File: config.mk
export PLATFORM = ihp-sg13g2
export DESIGN_NAME = instr_sequencer
export DESIGN_NICKNAME = d
export VERILOG_FILES = /design/src/rtl/cpu_ctrl_pkg.sv /design/src/rtl/instr_decode.sv /design/src/rtl/instr_sequencer.sv
export SDC_FILE = /design/constraint.sdc
export NUM_CORES = 1
export LEC_CHECK = 0
export ABC_CLOCK_PERIOD_IN_PS = 2250
export BUFFER_PORTS_ARGS = -buffer_cell sg13g2_buf_2
export CORE_ASPECT_RATIO = 0.9
export CORE_MARGIN = 25
export CORE_UTILIZATION = 54
export CTS_BUF_LIST = sg13g2_buf_8
export DETAILED_ROUTE_END_ITERATION = 7
export GPL_ROUTABILITY_DRIVEN = 0
export PLACE_DENSITY = 0.8
export RECOVER_POWER = 25
export SETUP_SLACK_MARGIN = 0.05
export SLEW_MARGIN = 20
export SYNTH_ARGS = -nofsm -noshare
export SYNTH_HDL_FRONTEND = slang
export SYNTH_SLANG_ARGS = --single-unit
File: constraint.sdc
create_clock -name CLK -period 2.25 [get_ports CLK]
set_input_delay 0.1125 -clock CLK [delete_from_list [all_inputs] [get_ports CLK]]
set_output_delay 0.1125 -clock CLK [all_outputs]
set_load 0.1 [all_outputs]
File: src/rtl/cpu_ctrl_pkg.sv
// Shared encodings for the 8-bit processor sequencer: opcodes, ALU selects,
// FSM states, instruction field positions and the decoded control bundle.
package cpu_ctrl_pkg;

  localparam int unsigned INSTR_W  = 32;
  localparam int unsigned FIELD_W  = 8;
  localparam int unsigned REG_W    = 3;
  localparam int unsigned ALUOP_W  = 3;

  localparam int unsigned OPC_LSB  = 24;
  localparam int unsigned DST_LSB  = 16;
  localparam int unsigned SRC1_LSB = 8;
  localparam int unsigned SRC2_LSB = 0;

  localparam logic [FIELD_W-1:0] OP_LOADI = 8'h00;
  localparam logic [FIELD_W-1:0] OP_MOV   = 8'h01;
  localparam logic [FIELD_W-1:0] OP_ADD   = 8'h02;
  localparam logic [FIELD_W-1:0] OP_SUB   = 8'h03;
  localparam logic [FIELD_W-1:0] OP_AND   = 8'h04;
  localparam logic [FIELD_W-1:0] OP_OR    = 8'h05;
  localparam logic [FIELD_W-1:0] OP_J     = 8'h06;
  localparam logic [FIELD_W-1:0] OP_BEQ   = 8'h07;

  localparam logic [ALUOP_W-1:0] ALU_FWD = 3'b000;
  localparam logic [ALUOP_W-1:0] ALU_ADD = 3'b001;
  localparam logic [ALUOP_W-1:0] ALU_AND = 3'b010;
  localparam logic [ALUOP_W-1:0] ALU_OR  = 3'b011;

  typedef enum logic [2:0] {
    ST_FETCH     = 3'd0,
    ST_DECODE    = 3'd1,
    ST_EXECUTE   = 3'd2,
    ST_WRITEBACK = 3'd3,
    ST_TRAP      = 3'd4
  } state_e;

  typedef struct packed {
    logic [ALUOP_W-1:0] aluop;
    logic               sub;
    logic               imm;
    logic               writes;
    logic               is_jump;
    logic               is_branch;
    logic               illegal;
  } ctrl_t;

  // Reset/default control word: the mov encoding with no side effects.
  localparam ctrl_t CTRL_IDLE = '{aluop: ALU_FWD, default: 1'b0};

endpackage

File: src/rtl/instr_decode.sv
// Combinational opcode decoder producing the control bundle for one instruction.
module instr_decode
  import cpu_ctrl_pkg::*;
(
  input  logic [FIELD_W-1:0] i_opcode,
  output ctrl_t              o_ctrl
);

  always_comb begin
    o_ctrl = CTRL_IDLE;
    case (i_opcode)
      OP_LOADI: begin o_ctrl.imm = 1'b1; o_ctrl.writes = 1'b1; end
      OP_MOV:   o_ctrl.writes = 1'b1;
      OP_ADD:   begin o_ctrl.aluop = ALU_ADD; o_ctrl.writes = 1'b1; end
      OP_SUB:   begin o_ctrl.aluop = ALU_ADD; o_ctrl.sub = 1'b1; o_ctrl.writes = 1'b1; end
      OP_AND:   begin o_ctrl.aluop = ALU_AND; o_ctrl.writes = 1'b1; end
      OP_OR:    begin o_ctrl.aluop = ALU_OR;  o_ctrl.writes = 1'b1; end
      OP_J:     o_ctrl.is_jump = 1'b1;
      OP_BEQ:   begin o_ctrl.aluop = ALU_ADD; o_ctrl.sub = 1'b1; o_ctrl.is_branch = 1'b1; end
      default:  o_ctrl.illegal = 1'b1;
    endcase
  end

endmodule

File: src/rtl/instr_sequencer.sv
// Multi-cycle FETCH/DECODE/EXECUTE/WRITEBACK controller for the 8-bit datapath,
// with a fetch-timeout and illegal-opcode trap that only reset can leave.
module instr_sequencer
  import cpu_ctrl_pkg::*;
#(
  parameter int unsigned         PC_WIDTH = 32,
  parameter logic [PC_WIDTH-1:0] RESET_PC = '0,
  parameter int unsigned         MAX_WAIT = 15
) (
  input  logic                 CLK,
  input  logic                 RESET,
  output logic                 INSTR_READ,
  output logic [PC_WIDTH-1:0]  INSTR_ADDR,
  input  logic [INSTR_W-1:0]   INSTR_IN,
  input  logic                 INSTR_BUSYWAIT,
  input  logic                 ZERO,
  output logic [ALUOP_W-1:0]   ALUOP,
  output logic                 SUBMUXSEL,
  output logic                 IMMUXSEL,
  output logic [FIELD_W-1:0]   IMMEDIATE,
  output logic [REG_W-1:0]     READREG1,
  output logic [REG_W-1:0]     READREG2,
  output logic [REG_W-1:0]     WRITEREG,
  output logic                 WRITEENABLE,
  output logic                 INSTR_DONE,
  output logic                 FAULT
);

  localparam int unsigned WAIT_W = ($clog2(MAX_WAIT + 1) > 0) ? $clog2(MAX_WAIT + 1) : 1;

  state_e               r_state, w_next_state;
  logic [INSTR_W-1:0]   r_ir;
  logic [WAIT_W-1:0]    r_wait, w_wait_next, w_wait_inc;
  ctrl_t                r_ctrl, w_dec;
  logic [PC_WIDTH-1:0]  r_pc, w_pc_inc, w_pc_tgt, w_offset;
  logic [FIELD_W-1:0]   r_imm;
  logic [REG_W-1:0]     r_rr1, r_rr2, r_wr;
  logic                 r_we, r_done, r_fault, r_taken;
  logic                 w_ld_ir, w_ld_ctrl, w_we_next, w_done_next;
  logic                 w_pc_upd, w_sample_zero, w_fault_next;
  logic                 w_unused;

  instr_decode u_decode (
    .i_opcode (r_ir[OPC_LSB +: FIELD_W]),
    .o_ctrl   (w_dec)
  );

  // Jump/branch target: PC+4 plus the sign-extended word offset in the dst field.
  assign w_pc_inc   = r_pc + PC_WIDTH'(4);
  assign w_offset   = {{(PC_WIDTH-FIELD_W-2){r_ir[DST_LSB+FIELD_W-1]}}, r_ir[DST_LSB +: FIELD_W], 2'b00};
  assign w_pc_tgt   = w_pc_inc + w_offset;
  assign w_wait_inc = r_wait + WAIT_W'(1);

  always_ff @(posedge CLK or posedge RESET) begin
    if (RESET) r_state <= ST_FETCH;
    else       r_state <= w_next_state;
  end

  always_comb begin
    w_next_state  = r_state;
    w_wait_next   = r_wait;
    w_ld_ir       = 1'b0;
    w_ld_ctrl     = 1'b0;
    w_we_next     = 1'b0;
    w_done_next   = 1'b0;
    w_pc_upd      = 1'b0;
    w_sample_zero = 1'b0;
    w_fault_next  = r_fault;
    case (r_state)
      ST_FETCH: begin
        if (!INSTR_BUSYWAIT) begin
          w_ld_ir      = 1'b1;
          w_next_state = ST_DECODE;
        end else if (w_wait_inc == WAIT_W'(MAX_WAIT)) begin
          w_fault_next = 1'b1;
          w_next_state = ST_TRAP;
        end else begin
          w_wait_next  = w_wait_inc;
        end
      end
      ST_DECODE: begin
        if (w_dec.illegal) begin
          w_fault_next = 1'b1;
          w_next_state = ST_TRAP;
        end else begin
          w_ld_ctrl    = 1'b1;
          w_next_state = ST_EXECUTE;
        end
      end
      ST_EXECUTE: begin
        w_sample_zero = 1'b1;
        w_we_next     = r_ctrl.writes;
        w_done_next   = 1'b1;
        w_next_state  = ST_WRITEBACK;
      end
      ST_WRITEBACK: begin
        w_pc_upd     = 1'b1;
        w_wait_next  = '0;
        w_next_state = ST_FETCH;
      end
      ST_TRAP:  w_next_state = ST_TRAP;
      default:  w_next_state = ST_TRAP;
    endcase
  end

  always_ff @(posedge CLK or posedge RESET) begin
    if (RESET) begin
      r_ir    <= '0;
      r_wait  <= '0;
      r_ctrl  <= CTRL_IDLE;
      r_imm   <= '0;
      r_rr1   <= '0;
      r_rr2   <= '0;
      r_wr    <= '0;
      r_taken <= 1'b0;
      r_pc    <= RESET_PC;
      r_we    <= 1'b0;
      r_done  <= 1'b0;
      r_fault <= 1'b0;
    end else begin
      if (w_ld_ir) r_ir <= INSTR_IN;
      r_wait <= w_wait_next;
      if (w_ld_ctrl) begin
        r_ctrl <= w_dec;
        r_imm  <= r_ir[SRC2_LSB +: FIELD_W];
        r_rr1  <= r_ir[SRC1_LSB +: REG_W];
        r_rr2  <= r_ir[SRC2_LSB +: REG_W];
        r_wr   <= r_ir[DST_LSB +: REG_W];
      end
      if (w_sample_zero) r_taken <= r_ctrl.is_branch & ZERO;
      if (w_pc_upd) r_pc <= (r_ctrl.is_jump | r_taken) ? w_pc_tgt : w_pc_inc;
      r_we    <= w_we_next;
      r_done  <= w_done_next;
      r_fault <= w_fault_next;
    end
  end

  assign INSTR_READ  = (r_state == ST_FETCH);
  assign INSTR_ADDR  = r_pc;
  assign ALUOP       = r_ctrl.aluop;
  assign SUBMUXSEL   = r_ctrl.sub;
  assign IMMUXSEL    = r_ctrl.imm;
  assign IMMEDIATE   = r_imm;
  assign READREG1    = r_rr1;
  assign READREG2    = r_rr2;
  assign WRITEREG    = r_wr;
  assign WRITEENABLE = r_we;
  assign INSTR_DONE  = r_done;
  assign FAULT       = r_fault;

  assign w_unused = ^{r_ir[15:11], r_ctrl.illegal};

endmodule

# [Word level (Yosys, flattened, before mapping)]
# Index checks and enable logic that the tools add are counted.
[word_totals] regBits=100 inputBits=36 output_inout_bits=58 wordCells=74
[op_classes] add_sub_neg=3 eq_ne=16 mux=25 bitwise_logic=2 n_reduce_logical=10
[ops] cell="adder 32 x 3 -> 32 bit, second input constant" count=1
[ops] cell="adder 32 bit" count=1
[ops] cell="== test 8 x 3 -> 1 bit, second input constant" count=4
[ops] cell="2-to-1 mux 32 bit" count=1
[ops] cell="== test 8 x 2 -> 1 bit, second input constant" count=2
[ops] cell="2-to-1 mux 1 bit" count=15
[ops] cell="one-hot mux 3 bit (4 select lines)" count=1
[ops] cell="2-to-1 mux 3 bit" count=3
[ops] cell="== test 8 x 1 -> 1 bit, second input constant" count=1
[ops] cell="zero test 8 bit" count=1
[ops] cell="2-to-1 mux 4 bit" count=2
[ops] cell="one-hot mux 4 bit (2 select lines)" count=1
[ops] cell="OR reduction 8 bit" count=1
[ops] cell="== test 3 x 2 -> 1 bit, second input constant" count=2
[ops] cell="one-hot mux 2 bit (3 select lines)" count=1
[ops] cell="OR reduction 6 bit" count=1
[ops] cell="adder 4 x 1 -> 4 bit, second input constant" count=1
[ops] cell="== test 4 bit, second input constant" count=1
[ops] cell="inequality test 2 x 1 -> 1 bit, second input constant" count=2
[ops] cell="inequality test 2 bit, second input constant" count=2
[ops] cell="AND reduction 4 bit" count=1
[ops] cell="nonzero test 2 bit" count=2
[ops] cell="== test 3 x 1 -> 1 bit, second input constant" count=1
[ops] cell="zero test 3 bit" count=1
[ops] cell="7 further kinds" count=7

# [Logic depth before layout (Yosys ltp)]
[logic_depth] depth_word=5 mapped_depth=14 ltp_nobuf=10

# [Hierarchy]
# Synthesis repeated with hierarchy kept, for this count alone.
[hier_totals] hier_cells=739 hier_area_um2=11572.1
[modules_own_cells] mod="instr_sequencer" instances=1 cells_each=721 area_per_inst_um2=11388.8 seq_area_each_um2=4409.0
[modules_own_cells] mod="instr_decode" instances=1 cells_each=18 area_per_inst_um2=183.3 seq_area_each_um2=0.0

# [Least setup slack after synthesis]
# No wires, ideal clock.
[synth_path] kind="flip-flop to flip-flop" startpoint="reg r_pc[4] (netlist: INSTR_ADDR[4])" endpoint="reg r_pc[21] (netlist: INSTR_ADDR[21])" setup_ps=126 arrival_time_ps=2368 required_ps=2124 slack_ps=-244 stages_incl_launch_ff=14 path_buffers=3 period_less_slack_ps=2494 path_cell_list="dfrbpq_1 > buf_8 > and4_1 > buf_4 > nand4_1 > buf_2 > nor4_2 > a21o_1 > a22oi_1 > nor4_2 > mux2_1 > xor2_1 > nor2_1 > xnor2_1"
[synth_between] elab_chain_len=3
[synth_rtl] element="start, declared" line="instr_sequencer.sv:35" source="logic [PC_WIDTH-1:0] r_pc, w_pc_inc, w_pc_tgt, w_offset;"
[synth_rtl] element="start signal, assigned" line="instr_sequencer.sv:131" source="if (w_pc_upd) r_pc <= (r_ctrl.is_jump | r_taken) ? w_pc_tgt : w_pc_inc;"
[synth_rtl] element="adder 32 x 3 -> 32 bit *" line="instr_sequencer.sv:49" source="assign w_pc_inc = r_pc + PC_WIDTH'(4);"
[synth_rtl] element="adder 32 bit" line="instr_sequencer.sv:51" source="assign w_pc_tgt = w_pc_inc + w_offset;"
[synth_rtl] element="2-to-1 mux 32 bit *" line="instr_sequencer.sv:131"
# Every way passes the cells marked *; elsewhere a longest branch is shown, timed or not.
# A chain may end at the register's enable or synchronous reset.

# [Worst setup path after layout]
[layout_path] startpoint="reg r_pc[2] (netlist: INSTR_ADDR[2])" endpoint="reg r_pc[21] (netlist: INSTR_ADDR[21])"
# The elaborated chain is that of the path after synthesis.

==> out/qor.csv <==
metric,value,unit
final net count,900,
Metal2 wire length,13080,um
CTS sink cnt,89,
first-pass GRT wire length,37240,um
CP Max Fanout,6,
"Buf+Inv Stages, Crit Path",4,
Clock power frac,0.314,
part of the power in registers,0.670,
largest net degree at the start of global routing,17,
CORE AREA,19620,sq um
DR WL Metal4,1270,um
Via density,6.625,
Comb pwr share,0.017,
"top cells by area, synth","dfrbpq_1 (40%), mux2_1 (8.4%), o21ai_1 (4.9%)",
fmax,463.0,MHz
max-fanout violation count,1,
Worst-Margin Slew,0.4447,ns
cell row count,35,
Num CTS Buffers,17,
Max VDD drop,4.197,mV
period utilization,0.9600,
critical path class,reg2reg,
failing checks,max-fanout violations,
DR pass1 iterations,5,
PwrDens,253.9,nW/um^2
Finished Cell Area,12440,sq um
diode count,0,
area of the multi-input gates,5717,sq um
Cells after Synth,711,
post-synth cell types,33,
Worst Skew,0.005305,ns
placed instance area,11620,sq um
Tapcells,0,
CP max stage delay,0.23,ns
Leak Pwr,512.2,nW
sw power,0.4669,mW
critical path required time,2.35,ns
fin crit period,2.160,ns
Metal2 usage,0.2271,
CTS Buffer Depth,2,
Ys Warns,1,
area growth from synthesis to layout,15.26,%
switching part of the total,0.1478,
Clock Latency Late Sink,0.23,ns
Worst EP arrival,2.26,ns
setup violators final,0,
leading area contributor after synthesis,dfrbpq_1,
Most Crowded Layer GR,Metal2,
Final ANT Viol Nets,0,
DR WL/cell,28.07,um
CP max stage cell,a22oi_1,
type of origin of the critical path,flop,
status,"complete, but fails checks",
total negative slack,0,ns
Worst Setup End Kind,flop,
global route overflow,0,
initial antenna violation count,0,
final wirelength,24390,um
Slew Limit Fails,0,
# port buffers,85,
Metal4 usage,0.003285,
Internal Pwr Total,2.692,mW
Power Total,3.159,mW
Final Core Density,0.6341,
"Cell Area, Synth",10800,sq um
"critical path, cell by cell","nand4_1, buf_2, buf_1, o21ai_1, nor2_1, o21ai_1, a22oi_1, nor4_2, buf_2, buf_8, mux2_1, xor2_1, nor2_1, xnor2_1",
Max-slew headroom,0.8226,
RSZ-0062 raised after global routing,true,
Synth Flop Type,dfrbpq_1,
Ports,94,
share of layout cells above drive strength 1,0.1507,
H-tree depth,4,
register area,4371,sq um
Die Ht,184.1,um
maxcap violations,0,
HPWL after DPL,18700,um
DIE AREA,36650,sq um
final hold vios,0,
Synth Area per Inst,15.18,sq um
DR vias,5757,
synthesized flop and latch total,89,
DIE WIDTH,199.0,um
CTS tree,done,
fillcell total,1039,
grt Metal3 use,0.1291,
Initial Util,0.5502,
DRC,0,
Hold Buf Count CTS,0,
"count leader, synth",dfrbpq_1,
Metal3 WL,10010,um
Hold WC Path Type,in2reg,
CTS root buffer,buf_8,
Synth top cells by count,"dfrbpq_1 (89), buf_1 (58), o21ai_1 (58), nand2_1 (53)",
kind of cell adding the most delay to the critical path,compound AO/OA/AOI/OAI gates,
GRT Resource Usage Total,0.08706,
DRT iter0 DRCs,366,
Clock transition at path regs,0.03,ns
"Seq/Total Area, Yosys",0.4039,
vias in the first global route,5502,
top-area cell type share of the netlist area,0.4039,
flop2flop setup slack,0.09,ns
cell usage in the layout (no fill, tap or decap), types with 6 or more instances in the layout:
cell      count
buf_1       117
dfrbpq_1     83
buf_2        83
o21ai_1      58
nand2_1      52
mux2_1       50
nor2_1       47
inv_1        38
nand3_1      36
xnor2_1      35
nor3_1       32
a21oi_1      23
and2_1       22
nand4_1      21
buf_8        21
xor2_1       14
a21o_1       13
a221oi_1     13
or2_1        11
a22oi_1      11
and3_1       10
nor4_1        9
nor2b_1       8
nand2b_1      8
or3_1         8
dfrbpq_2      6
worst register-to-register path, stage by stage, from the launching register on:
cell and delay [ns]:
dfrbpq_2 0.22, nand4_1 0.14, buf_2 0.13, buf_1 0.14
o21ai_1 0.17, nor2_1 0.08, o21ai_1 0.09, a22oi_1 0.23
nor4_2 0.18, buf_2 0.13, buf_8 0.08, mux2_1 0.16
xor2_1 0.10, nor2_1 0.08, xnor2_1 0.10
power groups by stage:
stage	registers, mW	clock network, mW	logic (mW)
3_3_place_gp	2.14	0	0.0508
2_1_floorplan	2.14	0	0.0253
6_report	2.12	0.991	0.0529
5_1_grt	2.11	1.06	0.0579
3_5_place_dp	2.14	0	0.0530
4_1_cts	2.11	1.00	0.0532
kinds of logic (layout without fill, tap and decap cells):
group	Yosys count	count (layout)	share of synthesized area
and+or+nand+nor	294	294	0.2531
AOI/OAI and AO/OA	122	122	0.1153
buffers and inverters	105	261	0.07362
DFF	89	89	0.4039
muxes	51	51	0.08757
xor gates and xnor gates	49	49	0.06588
other	1	3	0.0006723
layout make-up:
class                      count  share of cell area
timing repair buffer         206              0.1387
clock buffer                  17             0.03222
tie                            3            0.001750
multi-input combinational    516              0.4595
clock inverter                 7            0.003062
inverter                      31             0.01356
sequential                    89              0.3513
flip-flops by register name, summed over array words and instances, names as in the netlist, 2 cells and up:
signal / count
READREG1: 3
ALUOP: 2
r_state: 3
WRITEREG: 3
r_ctrl: 3
IMMEDIATE: 8
INSTR_ADDR: 30
r_wait: 4
r_ir: 27
layer usage:
metal,part of all wire,vias up
Metal2,0.54,2666
Metal5,0.0010,-
Metal3,0.41,240
Metal1,-,2847
Metal4,0.052,4
metrics by stage:
| step | setup slack (ns) | hold slack (ns) | instances |
|---|---|---|---|
| after detailed placement | -0.007043 | 0.2678 | 810 |
| final | 0.09000 | 0.04338 | 869 |
| after floorplan | -0.1805 | 0.2081 | 713 |
| after global placement | 0.08838 | 0.2646 | 810 |
| after global routing | -0.02087 | 0.02628 | 869 |
| after CTS | 0.05030 | 0.03432 | 838 |
repair_timing:
action | in CTS | in global routing
cloned | 0 | 0
pin swaps | 2 | 23
gates resized for setup | 1 | 27
setup buffers | 4 | 31
endpoints found under the setup margin | 8 | 22
final timing paths:
check,from,end,depth (start not counted)
worst min register to register,r_ctrl[3]$_DFFE_PP0P_,WRITEENABLE$_DFF_PP0_,1
max in group asynchronous,RESET,READREG1[2]$_DFFE_PP0P_,5
worst max-delay path,INSTR_ADDR[2]$_DFFE_PP0P_,INSTR_ADDR[21]$_DFFE_PP0P_,14
worst min-delay path,INSTR_IN[22],r_ir[22]$_DFFE_PP0P_,3
min in group asynchronous,RESET,ALUOP[0]$_DFFE_PP0P_,2
worst max register to register,INSTR_ADDR[2]$_DFFE_PP0P_,INSTR_ADDR[21]$_DFFE_PP0P_,14
Note: power is estimated with default switching activity, not from simulation.
